--- src/rtl/pipe_pkg.sv ---
// Shared pipeline definitions for the hazard/stall controller.
// Holds the MDU FSM encoding and common constants.
package pipe_pkg;

  typedef enum logic {
    ST_RUN      = 1'b0,
    ST_MDU_WAIT = 1'b1
  } mdu_st_t;

  localparam logic [4:0]  REG_ZERO = 5'd0;
  localparam logic [31:0] NOP      = 32'h0;

endpackage

--- src/rtl/hazard_stall_ctrl_if.sv ---
// Hazard inputs from ID/EX and pipeline control outputs.
// master = pipeline side, slave = controller.
interface hazard_stall_ctrl_if #(
  parameter int CNT_W = 16
);

  logic [4:0]       id_rs;
  logic [4:0]       id_rt;
  logic             id_use_rs;
  logic             id_use_rt;
  logic             id_use_hilo;
  logic             idex_memrd;
  logic [4:0]       idex_rt;
  logic             ex_br_taken;
  logic             id_jump;
  logic             mdu_start;
  logic             pc_stay;
  logic             ifid_stay;
  logic             ifid_null;
  logic             idex_null;
  logic             mdu_busy;
  logic [CNT_W-1:0] stall_cnt;
  logic [CNT_W-1:0] flush_cnt;

  modport master (
    output id_rs, id_rt, id_use_rs, id_use_rt,
    output id_use_hilo, idex_memrd, idex_rt,
    output ex_br_taken, id_jump, mdu_start,
    input  pc_stay, ifid_stay, ifid_null,
    input  idex_null, mdu_busy,
    input  stall_cnt, flush_cnt
  );

  modport slave (
    input  id_rs, id_rt, id_use_rs, id_use_rt,
    input  id_use_hilo, idex_memrd, idex_rt,
    input  ex_br_taken, id_jump, mdu_start,
    output pc_stay, ifid_stay, ifid_null,
    output idex_null, mdu_busy,
    output stall_cnt, flush_cnt
  );

endinterface

--- src/rtl/hazard_stall_ctrl_sat_counter.sv ---
// Saturating event counter with synchronous active-high reset.
// Holds at all-ones instead of wrapping.
module sat_counter #(
  parameter int CNT_W = 16
) (
  input  logic             clk,
  input  logic             reset,
  input  logic             inc,
  output logic [CNT_W-1:0] cnt
);

  always_ff @(posedge clk) begin
    if (reset)
      cnt <= '0;
    else if (inc && (cnt != '1))
      cnt <= cnt + 1'b1;
  end

endmodule

--- src/rtl/hazard_stall_ctrl.sv ---
// Load-use / HI-LO stall, branch/jump flush and MDU wait control.
// Control outputs are combinational from inputs and FSM state.
module hazard_stall_ctrl
  import pipe_pkg::*;
#(
  parameter int MDU_LAT = 32,
  parameter int CNT_W   = 16
) (
  input  logic                clk,
  input  logic                reset,
  hazard_stall_ctrl_if.slave  hz
);

  localparam int MW = $clog2(MDU_LAT + 1);
  localparam logic [MW-1:0] CNT_LD = MW'(MDU_LAT - 1);

  mdu_st_t       state;
  logic [MW-1:0] mdu_cnt;

  logic busy, lu, hl, stl;
  logic sel_br, sel_st, sel_jp;
  logic pc_stay, ifid_stay, ifid_null, idex_null;

  assign busy = (state == ST_MDU_WAIT) && !reset;

  assign lu = hz.idex_memrd && (hz.idex_rt != REG_ZERO) &&
              ((hz.id_use_rs && (hz.id_rs == hz.idex_rt)) ||
               (hz.id_use_rt && (hz.id_rt == hz.idex_rt)));
  assign hl  = hz.id_use_hilo && busy;
  assign stl = lu || hl;

  // one-hot selects so the decoder sees exclusive cases
  assign sel_br = hz.ex_br_taken;
  assign sel_st = stl && !hz.ex_br_taken;
  assign sel_jp = hz.id_jump && !stl && !hz.ex_br_taken;

  always_comb begin
    pc_stay   = 1'b0;
    ifid_stay = 1'b0;
    ifid_null = 1'b0;
    idex_null = 1'b0;
    if (reset) begin
      ifid_null = 1'b1;
      idex_null = 1'b1;
    end else begin
      unique case (1'b1)
        sel_br: begin
          ifid_null = 1'b1;
          idex_null = 1'b1;
        end
        sel_st: begin
          pc_stay   = 1'b1;
          ifid_stay = 1'b1;
          idex_null = 1'b1;
        end
        sel_jp:  ifid_null = 1'b1;
        default: ;
      endcase
    end
  end

  always_ff @(posedge clk) begin
    if (reset) begin
      state   <= ST_RUN;
      mdu_cnt <= '0;
    end else begin
      unique case (state)
        ST_RUN: begin
          if (hz.mdu_start) begin
            state   <= ST_MDU_WAIT;
            mdu_cnt <= CNT_LD;
          end
        end
        ST_MDU_WAIT: begin
          if (hz.mdu_start) begin
            mdu_cnt <= CNT_LD;
          end else if (mdu_cnt == MW'(1)) begin
            state   <= ST_RUN;
            mdu_cnt <= '0;
          end else begin
            mdu_cnt <= mdu_cnt - 1'b1;
          end
        end
        default: begin
          state   <= ST_RUN;
          mdu_cnt <= '0;
        end
      endcase
    end
  end

  assign hz.pc_stay   = pc_stay;
  assign hz.ifid_stay = ifid_stay;
  assign hz.ifid_null = ifid_null;
  assign hz.idex_null = idex_null;
  assign hz.mdu_busy  = busy;

  sat_counter #(.CNT_W(CNT_W)) u_stall_cnt (
    .clk   (clk),
    .reset (reset),
    .inc   (pc_stay),
    .cnt   (hz.stall_cnt)
  );

  sat_counter #(.CNT_W(CNT_W)) u_flush_cnt (
    .clk   (clk),
    .reset (reset),
    .inc   (ifid_null && !reset),
    .cnt   (hz.flush_cnt)
  );

endmodule

--- src/flat_wrapper.sv ---
// flat-port wrapper written by rule: the top's interface ports become plain ports
module hazard_stall_ctrl_flat import pipe_pkg::*;
#(
  parameter int MDU_LAT = 32,
  parameter int CNT_W   = 16
)
  (clk, reset, hz_id_rs, hz_id_rt, hz_id_use_rs, hz_id_use_rt, hz_id_use_hilo, hz_idex_memrd, hz_idex_rt, hz_ex_br_taken, hz_id_jump, hz_mdu_start, hz_pc_stay, hz_ifid_stay, hz_ifid_null, hz_idex_null, hz_mdu_busy, hz_stall_cnt, hz_flush_cnt);
  hazard_stall_ctrl_if #(.CNT_W(CNT_W)) hz_i ();
  input  logic clk;
  input  logic reset;
  input wire logic [$bits(hz_i.id_rs)-1:0] hz_id_rs;
  input wire logic [$bits(hz_i.id_rt)-1:0] hz_id_rt;
  input wire logic [$bits(hz_i.id_use_rs)-1:0] hz_id_use_rs;
  input wire logic [$bits(hz_i.id_use_rt)-1:0] hz_id_use_rt;
  input wire logic [$bits(hz_i.id_use_hilo)-1:0] hz_id_use_hilo;
  input wire logic [$bits(hz_i.idex_memrd)-1:0] hz_idex_memrd;
  input wire logic [$bits(hz_i.idex_rt)-1:0] hz_idex_rt;
  input wire logic [$bits(hz_i.ex_br_taken)-1:0] hz_ex_br_taken;
  input wire logic [$bits(hz_i.id_jump)-1:0] hz_id_jump;
  input wire logic [$bits(hz_i.mdu_start)-1:0] hz_mdu_start;
  output wire logic [$bits(hz_i.pc_stay)-1:0] hz_pc_stay;
  output wire logic [$bits(hz_i.ifid_stay)-1:0] hz_ifid_stay;
  output wire logic [$bits(hz_i.ifid_null)-1:0] hz_ifid_null;
  output wire logic [$bits(hz_i.idex_null)-1:0] hz_idex_null;
  output wire logic [$bits(hz_i.mdu_busy)-1:0] hz_mdu_busy;
  output wire logic [$bits(hz_i.stall_cnt)-1:0] hz_stall_cnt;
  output wire logic [$bits(hz_i.flush_cnt)-1:0] hz_flush_cnt;
  assign hz_i.id_rs = hz_id_rs;
  assign hz_i.id_rt = hz_id_rt;
  assign hz_i.id_use_rs = hz_id_use_rs;
  assign hz_i.id_use_rt = hz_id_use_rt;
  assign hz_i.id_use_hilo = hz_id_use_hilo;
  assign hz_i.idex_memrd = hz_idex_memrd;
  assign hz_i.idex_rt = hz_idex_rt;
  assign hz_i.ex_br_taken = hz_ex_br_taken;
  assign hz_i.id_jump = hz_id_jump;
  assign hz_i.mdu_start = hz_mdu_start;
  assign hz_pc_stay = hz_i.pc_stay;
  assign hz_ifid_stay = hz_i.ifid_stay;
  assign hz_ifid_null = hz_i.ifid_null;
  assign hz_idex_null = hz_i.idex_null;
  assign hz_mdu_busy = hz_i.mdu_busy;
  assign hz_stall_cnt = hz_i.stall_cnt;
  assign hz_flush_cnt = hz_i.flush_cnt;
  hazard_stall_ctrl #(.MDU_LAT(MDU_LAT), .CNT_W(CNT_W)) u_core (.clk(clk), .reset(reset), .hz(hz_i));
endmodule
--- config.mk ---
export PLATFORM = asap7
export DESIGN_NAME = hazard_stall_ctrl_flat
export DESIGN_NICKNAME = d
export VERILOG_FILES = /design/src/rtl/pipe_pkg.sv /design/src/rtl/hazard_stall_ctrl_if.sv /design/src/rtl/hazard_stall_ctrl_sat_counter.sv /design/src/rtl/hazard_stall_ctrl.sv /design/src/flat_wrapper.sv
export SDC_FILE = /design/constraint.sdc
export NUM_CORES = 1
export LEC_CHECK = 0
export BUFFER_PORTS_ARGS = -buffer_cell BUFx2_ASAP7_75t_R
export CAP_MARGIN = 20
export CORE_AREA = 3 3 11 11.2
export CORNER = TC
export CTS_BUF_LIST = BUFx4_ASAP7_75t_R BUFx8_ASAP7_75t_R
export DETAILED_ROUTE_END_ITERATION = 7
export DIE_AREA = 0 0 14 14.2
export MAX_ROUTING_LAYER = M5
export PLACE_DENSITY = 0.82
export REMOVE_ABC_BUFFERS = 1
export SLEW_MARGIN = 20
export SYNTH_ARGS = -nofsm -noshare
export SYNTH_HDL_FRONTEND = slang
export SYNTH_HIERARCHICAL = 1
export SYNTH_MINIMUM_KEEP_SIZE = 0
export SYNTH_SLANG_ARGS = --single-unit
--- constraint.sdc ---
# times in ps, capacitances in fF
create_clock -name clk -period 480 [get_ports clk]
set_input_delay 96 -clock clk [delete_from_list [all_inputs] [get_ports clk]]
set_output_delay 96 -clock clk [all_outputs]
set_load 10 [all_outputs]
--- asap7_excerpts/config.mk ---
# Some lines of asap7/config.mk
# The design's config.mk overrides what is set with ?=.
export DONT_USE_CELLS          = *x1p*_ASAP7* *xp*_ASAP7*
export DONT_USE_CELLS          += SDF* ICG*
export MIN_ROUTING_LAYER       ?= M2
export MIN_CLK_ROUTING_LAYER   ?= M4
export MAX_ROUTING_LAYER       ?= M7
--- asap7_excerpts/tech.lef ---
# Some lines of asap7/lef/asap7_tech_1x_201209.lef
LAYER M1
  TYPE ROUTING ;
  DIRECTION VERTICAL ;
  PITCH 0.036 ;
  WIDTH 0.018 ;
END M1
LAYER M2
  TYPE ROUTING ;
  DIRECTION HORIZONTAL ;
  WIDTH 0.018 ;
  PITCH 0.045 0.036 ;
END M2
LAYER M3
  TYPE ROUTING ;
  DIRECTION VERTICAL ;
  PITCH 0.036 ;
  WIDTH 0.018 ;
END M3
LAYER M4
  TYPE ROUTING ;
  DIRECTION HORIZONTAL ;
  PITCH 0.048 ;
  WIDTH 0.024 ;
END M4
LAYER M5
  TYPE ROUTING ;
  DIRECTION VERTICAL ;
  PITCH 0.048 ;
  WIDTH 0.024 ;
END M5
LAYER M6
  TYPE ROUTING ;
  DIRECTION HORIZONTAL ;
  PITCH 0.064 ;
  WIDTH 0.032 ;
END M6
LAYER M7
  TYPE ROUTING ;
  DIRECTION VERTICAL ;
  PITCH 0.064 ;
  WIDTH 0.032 ;
  TYPE ROUTING ;
  DIRECTION VERTICAL ;
END M7
# Some lines of asap7/lef/asap7sc7p5t_28_R_1x_220121a.lef
SITE asap7sc7p5t
  CLASS CORE ;
  SIZE 0.054 BY 0.270 ;
END asap7sc7p5t
--- asap7_excerpts/setRC.tcl ---
# Some lines of asap7/setRC.tcl
# Resistance in kohm and capacitance in fF, per um of wire. Final timing uses extracted values instead.
set_layer_rc -layer M2 -resistance 4.62311E-02 -capacitance 1.84542E-01
set_layer_rc -layer M3 -resistance 3.63251E-02 -capacitance 1.53955E-01
set_layer_rc -layer M4 -resistance 2.03083E-02 -capacitance 1.89434E-01
set_layer_rc -layer M5 -resistance 1.93005E-02 -capacitance 1.71593E-01
set_layer_rc -layer M6 -resistance 1.18619E-02 -capacitance 1.76146E-01
set_layer_rc -layer M7 -resistance 1.25311E-02 -capacitance 1.47030E-01
set_wire_rc -signal -resistance 3.23151E-02 -capacitance 1.73323E-01
set_wire_rc -clock -resistance 5.13971E-02 -capacitance 1.44549E-01
--- asap7_excerpts/cells.lib ---
/* Excerpt of the cell library that the flow read, with its values unchanged. Cells: for some kinds
   of gate, the type with the most instances after synthesis of the first run. Some cells of the
   worst setup path after synthesis of the first run are included. Delay tables are given for some
   arcs of that path, cut to the rows and columns near its slews and loads. Of an arc's conditions,
   only those that set its delay on the path are kept. Units and nominal conditions, the same in
   each file, are given once. Everything else is left out. */
/* asap7/lib/NLDM/asap7sc7p5t_AO_RVT_TT_nldm_211120.lib.gz */
library (asap7sc7p5t_AO_RVT_TT_nldm_211120) {
  delay_model : table_lookup;
  capacitive_load_unit (1,ff);
  leakage_power_unit : "1pW";
  time_unit : "1ps";
  voltage_unit : "1V";
  nom_temperature : 25;
  nom_voltage : 0.7;
  operating_conditions (PVT_0P7V_25C) {
    process : 1;
    temperature : 25;
    voltage : 0.7;
  }
  lu_table_template (delay_template_7x7_x1) {
    variable_1 : input_net_transition;
    variable_2 : total_output_net_capacitance;
  }
  cell (AO21x1_ASAP7_75t_R) {
    area : 0.08748;
    pin (Y) {
      direction : output;
      function : "(A1 * A2) + (B)";
      timing () {
        related_pin : "B";
        timing_sense : positive_unate;
        timing_type : combinational;
        when : "(!A1 * A2)";
        cell_rise (delay_template_7x7_x1) {
          index_1 ("20, 40");
          index_2 ("2.88, 5.76, 11.52");
          values ( \
            "27.4473, 38.9215, 61.6826", \
            "31.7062, 43.225, 65.9805" \
          );
        }
      }
    }
    pin (A1) {
      direction : input;
      capacitance : 0.556025;
      rise_capacitance : 0.556025;
      fall_capacitance : 0.547479;
    }
    pin (A2) {
      direction : input;
      capacitance : 0.57002;
      rise_capacitance : 0.57002;
      fall_capacitance : 0.56961;
    }
    pin (B) {
      direction : input;
      capacitance : 0.570737;
      rise_capacitance : 0.56451;
      fall_capacitance : 0.570737;
    }
  }
}
/* asap7/lib/NLDM/asap7sc7p5t_INVBUF_RVT_TT_nldm_220122.lib.gz */
library (asap7sc7p5t_INVBUF_RVT_TT_nldm_211120) {
  lu_table_template (delay_template_7x7_x1) {
    variable_1 : input_net_transition;
    variable_2 : total_output_net_capacitance;
  }
  cell (BUFx3_ASAP7_75t_R) {
    area : 0.08748;
    pin (Y) {
      direction : output;
      function : "A";
      timing () {
        related_pin : "A";
        timing_sense : positive_unate;
        timing_type : combinational;
        cell_rise (delay_template_7x7_x1) {
          index_1 ("80, 160, 320");
          index_2 ("2.88, 5.76");
          values ( \
            "35.2581, 39.5581", \
            "44.8229, 49.3642", \
            "56.99, 62.0785" \
          );
        }
      }
    }
    pin (A) {
      direction : input;
      capacitance : 0.62959;
      rise_capacitance : 0.62959;
      fall_capacitance : 0.629566;
    }
  }
  cell (INVx1_ASAP7_75t_R) {
    area : 0.04374;
    leakage_power () {
      value : 51.1588;
    }
    pin (Y) {
      direction : output;
      function : "!A";
    }
    pin (A) {
      direction : input;
      capacitance : 0.619928;
      rise_capacitance : 0.619928;
      fall_capacitance : 0.619647;
    }
  }
}
/* asap7/lib/NLDM/asap7sc7p5t_SEQ_RVT_TT_nldm_220123.lib */
library (asap7sc7p5t_SEQ_RVT_TT_nldm_220123) {
  cell (DFFHQNx1_ASAP7_75t_R) {
    area : 0.2916;
    leakage_power () {
      value : 229.737;
    }
    pin (QN) {
      direction : output;
      function : "IQN";
    }
    pin (CLK) {
      direction : input;
      capacitance : 0.474736;
      rise_capacitance : 0.474467;
      fall_capacitance : 0.474736;
    }
    pin (D) {
      direction : input;
      capacitance : 0.558822;
      rise_capacitance : 0.558822;
      fall_capacitance : 0.555706;
    }
    ff (IQN,IQNN) {
      clocked_on : "CLK";
      next_state : "!D";
    }
  }
}
/* asap7/lib/NLDM/asap7sc7p5t_SIMPLE_RVT_TT_nldm_211120.lib.gz */
library (asap7sc7p5t_SIMPLE_RVT_TT_nldm_211120) {
  lu_table_template (delay_template_7x7_x1) {
    variable_1 : input_net_transition;
    variable_2 : total_output_net_capacitance;
  }
  cell (AND3x1_ASAP7_75t_R) {
    area : 0.08748;
    leakage_power () {
      value : 100.76;
    }
    pin (Y) {
      direction : output;
      function : "(A * B * C)";
      timing () {
        related_pin : "B";
        timing_sense : positive_unate;
        timing_type : combinational;
        cell_rise (delay_template_7x7_x1) {
          index_1 ("40, 80, 160");
          index_2 ("0.72, 1.44");
          values ( \
            "30.2558, 34.1009", \
            "36.0929, 39.9638", \
            "44.0733, 48.1499" \
          );
        }
      }
    }
    pin (A) {
      direction : input;
      capacitance : 0.589755;
      rise_capacitance : 0.589102;
      fall_capacitance : 0.589755;
    }
    pin (B) {
      direction : input;
      capacitance : 0.553015;
      rise_capacitance : 0.553015;
      fall_capacitance : 0.541101;
    }
    pin (C) {
      direction : input;
      capacitance : 0.55229;
      rise_capacitance : 0.55229;
      fall_capacitance : 0.539277;
    }
  }
  cell (AND5x1_ASAP7_75t_R) {
    area : 0.11664;
    pin (Y) {
      direction : output;
      function : "(A * B * C * D * E)";
      timing () {
        related_pin : "C";
        timing_sense : positive_unate;
        timing_type : combinational;
        cell_rise (delay_template_7x7_x1) {
          index_1 ("10, 20, 40");
          index_2 ("5.76, 11.52, 23.04");
          values ( \
            "60.15, 83.6899, 129.354", \
            "62.0912, 85.6268, 131.294", \
            "65.6967, 89.2544, 134.928" \
          );
        }
      }
      timing () {
        related_pin : "D";
        timing_sense : positive_unate;
        timing_type : combinational;
        cell_rise (delay_template_7x7_x1) {
          index_1 ("20, 40, 80");
          index_2 ("5.76, 11.52, 23.04");
          values ( \
            "63.0427, 86.5839, 132.24", \
            "66.12, 89.6583, 135.326", \
            "71.088, 94.7693, 140.462" \
          );
        }
      }
    }
    pin (A) {
      direction : input;
      capacitance : 0.515454;
      rise_capacitance : 0.513543;
      fall_capacitance : 0.515454;
    }
    pin (B) {
      direction : input;
      capacitance : 0.467662;
      rise_capacitance : 0.467662;
      fall_capacitance : 0.45698;
    }
    pin (C) {
      direction : input;
      capacitance : 0.466734;
      rise_capacitance : 0.466734;
      fall_capacitance : 0.454886;
    }
    pin (D) {
      direction : input;
      capacitance : 0.468173;
      rise_capacitance : 0.468173;
      fall_capacitance : 0.455267;
    }
    pin (E) {
      direction : input;
      capacitance : 0.505024;
      rise_capacitance : 0.505024;
      fall_capacitance : 0.491115;
    }
  }
  cell (NOR2x1_ASAP7_75t_R) {
    area : 0.08748;
    leakage_power () {
      value : 82.0628;
    }
    pin (Y) {
      direction : output;
      function : "(!A * !B)";
      timing () {
        related_pin : "B";
        timing_sense : negative_unate;
        timing_type : combinational;
        cell_rise (delay_template_7x7_x1) {
          index_1 ("5, 10, 20");
          index_2 ("0.72, 1.44, 2.88, 5.76, 11.52, 23.04");
          values ( \
            "8.21993, 11.1629, 16.8677, 28.0452, 50.4656, 95.2178", \
            "9.71345, 12.7294, 18.3724, 29.6078, 52.0548, 96.8005", \
            "12.2779, 15.8252, 21.623, 32.8967, 55.2697, 99.886" \
          );
        }
      }
    }
    pin (A) {
      direction : input;
      capacitance : 1.00136;
      rise_capacitance : 0.963743;
      fall_capacitance : 1.00136;
    }
    pin (B) {
      direction : input;
      capacitance : 1.01718;
      rise_capacitance : 1.01718;
      fall_capacitance : 1.01471;
    }
  }
  cell (XNOR2x1_ASAP7_75t_R) {
    area : 0.17496;
    leakage_power () {
      value : 232.348;
    }
    pin (Y) {
      direction : output;
      function : "(A * B) + (!A * !B)";
    }
    pin (A) {
      direction : input;
      capacitance : 1.51956;
      rise_capacitance : 1.48636;
      fall_capacitance : 1.51956;
    }
    pin (B) {
      direction : input;
      capacitance : 1.51635;
      rise_capacitance : 1.50544;
      fall_capacitance : 1.51635;
    }
  }
  cell (XNOR2x2_ASAP7_75t_R) {
    area : 0.16038;
    pin (Y) {
      direction : output;
      function : "(A * B) + (!A * !B)";
      timing () {
        related_pin : "B";
        timing_sense : negative_unate;
        timing_type : combinational;
        when : "!A";
        cell_fall (delay_template_7x7_x1) {
          index_1 ("20, 40");
          index_2 ("1.44, 2.88");
          values ( \
            "38.2382, 41.883", \
            "42.1618, 45.8018" \
          );
        }
      }
    }
    pin (A) {
      direction : input;
      capacitance : 0.972655;
      rise_capacitance : 0.968393;
      fall_capacitance : 0.972655;
    }
    pin (B) {
      direction : input;
      capacitance : 0.940348;
      rise_capacitance : 0.940348;
      fall_capacitance : 0.83577;
    }
  }
}
* The excerpt's cells in the synthesized netlist of the first run
Instances and area:
- DFFHQNx1 | count 39, area 11.372 µm²
- INVx1 | count 35, area 1.531 µm²
- NOR2x1 | count 25, area 2.187 µm²
- XNOR2x1 | count 21, area 3.674 µm²
- XNOR2x2 | count 20, area 3.208 µm²
- AND3x1 | count 12, area 1.050 µm²
- AND5x1 | count 5, area 0.583 µm²
- BUFx3 | count 2, area 0.175 µm²
- AO21x1 | count 1, area 0.087 µm²
- other types (21) | count 93, area 10.848 µm²
- all cells | count 253, area 34.715 µm²

* Cell delays on the worst setup path before layout of the first run
No wires, ideal clock.
Launch: kind in2reg, arrival at the input port 96.0 ps
Arcs:
- NOR2x1 | timing arc B->Y, transitions fall->rise, slew at the input 0.0 ps, fanout 3, load capacitance 10.99 fF, arc delay 46.8 ps, arrival at the output 142.8 ps
- AND3x1 | timing arc B->Y, transitions rise->rise, slew at the input 98.5 ps, fanout 2, load capacitance 1.43 fF, arc delay 41.8 ps, arrival at the output 184.6 ps
- AO21x1 | timing arc B->Y, transitions rise->rise, slew at the input 20.6 ps, fanout 3, load capacitance 11.16 fF, arc delay 60.4 ps, arrival at the output 245.0 ps
- BUFx3 | timing arc A->Y, transitions rise->rise, slew at the input 100.3 ps, fanout 9, load capacitance 5.54 fF, arc delay 41.7 ps, arrival at the output 286.7 ps
- AND5x1 | timing arc C->Y, transitions rise->rise, slew at the input 22.7 ps, fanout 4, load capacitance 2.13 fF, arc delay 47.8 ps, arrival at the output 334.5 ps
- AND5x1 | timing arc D->Y, transitions rise->rise, slew at the input 30.3 ps, fanout 1, load capacitance 0.94 fF, arc delay 44.9 ps, arrival at the output 379.4 ps
- XNOR2x2 | timing arc B->Y, transitions rise->fall, slew at the input 20.2 ps, fanout 1, load capacitance 1.01 fF, arc delay 37.2 ps, arrival at the output 416.7 ps
- NOR2x1 | timing arc B->Y, transitions fall->rise, slew at the input 12.0 ps, fanout 1, load capacitance 0.56 fF, arc delay 9.5 ps, arrival at the output 426.2 ps
At the end point: arrival 426.2 ps, required time 458.9 ps, slack 32.7 ps

==> results.json, run 1 <==
{
  "cts.sinks": 39,
  "post-cts-setup-buffers": 0,
  "slew_violations": 0,
  "rows": 29,
  "ios": 61,
  "seqPwrFrac": 0.528,
  "arrival_ps": 317,
  "power_density_nw_per_um2": 4650,
  "io_buffers": 60,
  "cts_tree": "built",
  "synth.largest_area_cell": "DFFHQNx1",
  "worst_ir_drop_vdd_mv": 1.41,
  "leakage_nw": 36.6,
  "critPathMaxFanout": 14,
  "grt_busiest_layer": "M2",
  "pwr-share-clk": 0.312,
  "use_m2": 0.0821,
  "tns_ps": 0,
  "grt-ovfl-total": 0,
  "htree_levels": 2,
  "synth_top_flop_cell": "DFFHQNx1",
  "start_util": 0.559,
  "dpl.cell_count": 364,
  "die_h_um": 14.2,
  "vias_per_cell": 5.92,
  "hold_path_class": "reg -> reg",
  "cts_max_path_buffers": 2,
  "grt_pass1_vias": 2231,
  "finalCritPeriodShare": 0.861,
  "stdcell_count": 372,
  "fillers": 340,
  "drc": 0,
  "crit_path_top_delay_cell": "BUFx2",
  "pwr-share-comb": 0.160,
  "relSlewSlack": 0.579,
  "clk_latency_ps": 56,
  "cts-buffers-inserted": 5,
  "grt_max_degree": 25,
  "clock-skew-final_ps": 3.49,
  "m3_usage": 0.0761,
  "ys_warn_count": 35,
  "multi_input_area_um2": 20.8,
  "fmax_mhz": 2420,
  "synth_area_um2": 34.7,
  "drive_gt1_frac": 0.443,
  "utilization": 0.659,
  "synthCells": 253,
  "root_buffer": "BUFx4",
  "fin_nets": 337,
  "period_minus_slack_ps": 413,
  "wl_per_cell_um": 1.84,
  "clk_pin_slew_ps": 24,
  "internal-power_w": 0.000139,
  "cts_resized": 0,
  "endpoint_kind": "output port",
  "p_switching_w": 0.0000512,
  "grt_use_m4": 0.0391,
  "finalHoldViolations": 0,
  "dp.final_hpwl_um": 589,
  "area_growth_pct": 17.9,
  "place_worst_setup_slack_ps": 62.1,
  "setup_ws_ps": 66.6,
  "core_area_um2": 62.2,
  "async_reset_ff_frac": 0,
  "critical_path.top_delay_family": "buffers and inverters",
  "drt_wl_total_um": 685,
  "synth-seq-cells": 39,
  "required_ps": 384,
  "worst_pin_slew_ps": 135,
  "layout_common_cells": "BUFx2, DFFHQNx1, INVx1",
  "swShare": 0.269,
  "synth_area_leaders": "DFFHQNx1, XNOR2x1, XNOR2x2, NOR2x2, NOR2x1",
  "ctsHoldBuffers": 0,
  "cp-start-kind": "primary input",
  "avgSynthCellArea_um2": 0.137,
  "gp_congestion": 0.608,
  "drt_pre_antenna_iters": 3,
  "fp.dieW_um": 14,
  "ys_types": 30,
  "seq_area_um2": 11.4,
  "vias": 2203,
  "final_common_cell": "BUFx2",
  "synth-seq-area-share": 0.328,
  "grt_use_total": 0.0556,
  "synth_top_cell_area_share": 0.328,
  "setup_viol": 0,
  "rsz0062_at_grt": "no",
  "die_area_um2": 199,
  "cpMostUsedCell": "BUFx2",
  "antenna_cells": 0,
  "cp_cell_sequence": "BUFx2 -> NOR2x1 -> AND3x1 -> AO21x1 -> BUFx3 -> BUFx2",
  "path_class": "in -> out",
  "crit_buf_inv": 3,
  "detail-route-antenna-nets": 0,
  "max_cap_violations": 0,
  "first_iter_violations": 56,
  "status": "complete, no violations",
  "cp_slowest_stage_delay_ps": 49,
  "grt_first_pass_wirelength_um": 1090
}
synth_stat cells, drive strengths merged, types with 3 or more instances:
library cell  instances
BUF                   9
OR4                   6
AND4                 19
NOR2                 43
OR3                   4
INV                  38
DFFHQN               39
OA21                  7
AND3                 17
AND5                  5
NOR3                  4
OR5                   3
AND2                  4
XNOR2                41
AOI21                 6
state kept, by name (all words and copies together) (netlist names):
| register | flops |
|---|---|
| u_core/mdu_cnt | 6 |
| u_core/u_flush_cnt/cnt | 16 |
| u_core/state | 1 |
| u_core/u_stall_cnt/cnt | 16 |
metrics by stage:
stage,power [W],hold slack (ps),area (um^2)
floorplan,0.000125,68.5,33.9
global placement,0.000135,68.1,40.1
detailed placement,0.000135,69.0,40.1
CTS,0.000191,68.9,40.9
global route,0.000196,69.0,40.9
finish,0.000190,67.8,40.9
kinds of logic after synthesis:
group,count (synthesis),synth area share
buf+inv,47,0.0731
xor+xnor,42,0.203
flops,39,0.328
compound gates,19,0.0680
simple gates,106,0.328
power groups by stage:
stage	clock, W	sequential [W]	combinational, W
floorplan	0	0.000104	0.0000205
global placement	0	0.000104	0.0000304
detailed placement	0	0.000104	0.0000306
CTS	0.0000604	0.000100	0.0000307
global route	0.0000635	0.000101	0.0000318
finish	0.0000594	0.000100	0.0000305
worst register-to-register path, stage delays in order, from the launching register on:
cell and delay (ps):
DFFHQNx1 72, INVx2 23, AO211x2 30, OA21x2 26
OAI21x1 19, AND5x1 57, AND5x1 45, XNOR2x2 37
NOR2x1 10
path summary, 6_finish.rpt:
path                                                  from                         end  slack (ps)  cells past startpoint
worst max-delay path                                 reset                  hz_pc_stay          67                      6
worst min register to register  u_core/u_stall_cnt/cnt[15]  u_core/u_stall_cnt/cnt[15]          68                      3
worst max register to register                u_core/state  u_core/u_flush_cnt/cnt[14]         148                      8
worst min-delay path            u_core/u_stall_cnt/cnt[15]  u_core/u_stall_cnt/cnt[15]          68                      3
routing by layer:
layer	vias to the layer above	wire length, um
M3	113	291
M7	-	0
M1	918	-
M4	27	127
M6	0	0
M2	1145	243
M5	0	23
layout make-up:
type / count / share of cell area
clock buffers: 6 / 0.0167
well taps: 58 / 0.0413
clock inverters: 2 / 0.00321
flip-flops and latches: 39 / 0.278
inverters: 38 / 0.0417
multi-input cells: 167 / 0.508
repair buffers: 62 / 0.111
Note: power is estimated with default switching activity, not from simulation.
==> run 2: changes to the inputs <==
ABC_AREA = 1   (was default)
CORE_AREA = 3 3 11.5 11.7   (was 3 3 11 11.2)
DIE_AREA = 0 0 14.5 14.7   (was 0 0 14 14.2)
==> results.json, run 2 <==
{
  "seqPwrFrac": 0.544,
  "critPathMaxFanout": 8,
  "cts_max_path_buffers": 2,
  "period_minus_slack_ps": 382,
  "use_m2": 0.0844,
  "grt_use_total": 0.0596,
  "synth.largest_area_cell": "DFFHQNx1",
  "cp_slowest_stage_delay_ps": 48,
  "cts.sinks": 39,
  "total_power_w": 0.000183,
  "synth-simple-area-share": 0.407,
  "leakage_nw": 39.3,
  "internal-power_w": 0.000133,
  "grt_busiest_layer": "M3",
  "cts_resized": 0,
  "reg_top3": "u_core/u_flush_cnt/cnt (16), u_core/u_stall_cnt/cnt (16), u_core/mdu_cnt (6)",
  "pwr-share-clk": 0.284,
  "swShare": 0.276,
  "avgSynthCellArea_um2": 0.115,
  "clk_latency_ps": 55,
  "async_reset_ff_frac": 0,
  "pwr-share-comb": 0.171,
  "antenna_cells": 0,
  "io_buffers": 60,
  "required_ps": 384,
  "fin_nets": 439,
  "first_iter_violations": 45,
  "grt_first_pass_wirelength_um": 1280,
  "finalCritPeriodShare": 0.796,
  "die_h_um": 14.7,
  "status": "complete, no violations",
  "power_density_nw_per_um2": 3920,
  "post-cts-setup-buffers": 0,
  "final_common_cell": "BUFx2",
  "relSlewSlack": 0.622,
  "path_class": "in -> out",
  "drt_pre_antenna_iters": 2,
  "ff2ff_path_depth": 9,
  "synth_most_common_cell": "NOR2x1",
  "synth-seq-cells": 39,
  "synth_common_cells": "NOR2x1, NAND2x1, INVx1, DFFHQNx1, AOI21x1",
  "synthCells": 351,
  "area_growth_pct": 16.2,
  "cp-start-kind": "primary input",
  "endpoint_kind": "output port",
  "ctsHoldBuffers": 0,
  "ys_warn_count": 35,
  "synth_compound_area_frac": 0.174,
  "utilization": 0.665,
  "p_switching_w": 0.0000506,
  "crit_path_top_delay_cell": "BUFx2",
  "grt_max_degree": 16,
  "cpMostUsedCell": "BUFx2",
  "start_util": 0.572,
  "slew_violations": 0,
  "cp_cell_sequence": "BUFx2 -> XNOR2x1 -> NAND2x1 -> NOR3x1 -> OAI21x1 -> AOI21x1 -> BUFx2",
  "worst_pin_slew_ps": 121,
  "synth_area_um2": 40.3,
  "synth_top_flop_cell": "DFFHQNx1",
  "ios": 61,
  "layout_common_cells": "BUFx2, NOR2x1, NAND2x1",
  "setup_viol": 0,
  "worst_ir_drop_vdd_mv": 1.53,
  "detail-route-antenna-nets": 0,
  "die_area_um2": 213,
  "min_path_cells": 2,
  "rsz0062_at_grt": "no",
  "synth-xor-area-share": 0.0676,
  "grt-ovfl-total": 0,
  "fmax_mhz": 2620,
  "gp_congestion": 0.604,
  "fillers": 402,
  "dp.final_hpwl_um": 689,
  "drc": 0,
  "vias_per_cell": 5.81,
  "core_area_um2": 70.5,
  "rows": 31,
  "clock-skew-final_ps": 3.29,
  "vias": 2765,
  "wl_per_cell_um": 1.64,
  "cts-buffers-inserted": 5,
  "drt_wl_total_um": 781,
  "m3_usage": 0.0895,
  "grt_use_m4": 0.0397,
  "arrival_ps": 286,
  "yosys.area_share.adder": 0,
  "synth_comb_area_leader": "simple AND/OR/NAND/NOR gates",
  "htree_levels": 2,
  "max_cap_violations": 0,
  "cts_tree": "built",
  "clk_pin_slew_ps": 21,
  "synth_area_leaders": "DFFHQNx1, NOR2x1, NAND2x1, AOI21x1, OAI21x1",
  "fp.dieW_um": 14.5,
  "hold_path_class": "in -> reg",
  "synth_top_cell_area_share": 0.282,
  "grt_pass1_vias": 2701,
  "drive_gt1_frac": 0.273,
  "synth-seq-area-share": 0.282,
  "ys_types": 25,
  "hold_ws_ps": 63.8,
  "finalHoldViolations": 0,
  "tns_ps": 0,
  "root_buffer": "BUFx4"
}
==> run 2: worst paths after layout <==
kind | start | endpoint | slack [ps]
worst min register to register | u_core/u_stall_cnt/cnt[4] | u_core/u_stall_cnt/cnt[4] | 67
worst max-delay path | hz_idex_rt[4] | hz_ifid_stay | 98
worst min-delay path | reset | u_core/mdu_cnt[5] | 64
worst max register to register | u_core/state | u_core/u_flush_cnt/cnt[4] | 167
==> run 2: logic make-up after synthesis <==
logic type / after synthesis
buf+inv: 59
compound gates: 63
flops: 39
xor+xnor: 16
simple gates: 174
==> run 2: final cells by class <==
class / instances / area (um^2) / share of cell area
multi-input cells: 253 / 26.2 / 0.558
flip-flops and latches: 39 / 11.4 / 0.243
repair buffers: 61 / 4.46 / 0.0952
inverters: 55 / 2.43 / 0.0520
well taps: 62 / 1.81 / 0.0386
clock buffers: 6 / 0.612 / 0.0131
==> run 2: critical path: cells and delay by family <==
kind	cells	cell delay [ps]
compound gates	2	60
simple gates	2	33
buf+inv	2	70
xor+xnor	1	23
==> run 2: per-stage QoR <==
step	area [um^2]	instances	worst slack, ps
after global routing	46.9	476	88.0
final	46.9	476	98.1
after global placement	46.2	470	72.9
after CTS	46.9	476	96.3
after detailed placement	46.2	470	67.7
after floorplan	40.0	347	18.0
==> run 2: power by group through the flow <==
stage | Combinational, W | Sequential, W | Clock (W)
final | 0.0000314 | 0.0000999 | 0.0000522
after global routing | 0.0000332 | 0.000100 | 0.0000558
after CTS | 0.0000317 | 0.0000999 | 0.0000532
after detailed placement | 0.0000317 | 0.000104 | 0
after global placement | 0.0000314 | 0.000104 | 0
after floorplan | 0.0000229 | 0.000104 | 0
==> run 2: per-layer routing <==
| layer | routed length [um] | share of wire | vias to the layer above |
|---|---|---|---|
| M2 | 272 | 0.35 | 1417 |
| M4 | 127 | 0.16 | 37 |
| M6 | 0 | 0 | 0 |
| M7 | 0 | 0 | - |
| M5 | 22 | 0.028 | 0 |
| M1 | - | - | 1202 |
| M3 | 359 | 0.46 | 109 |
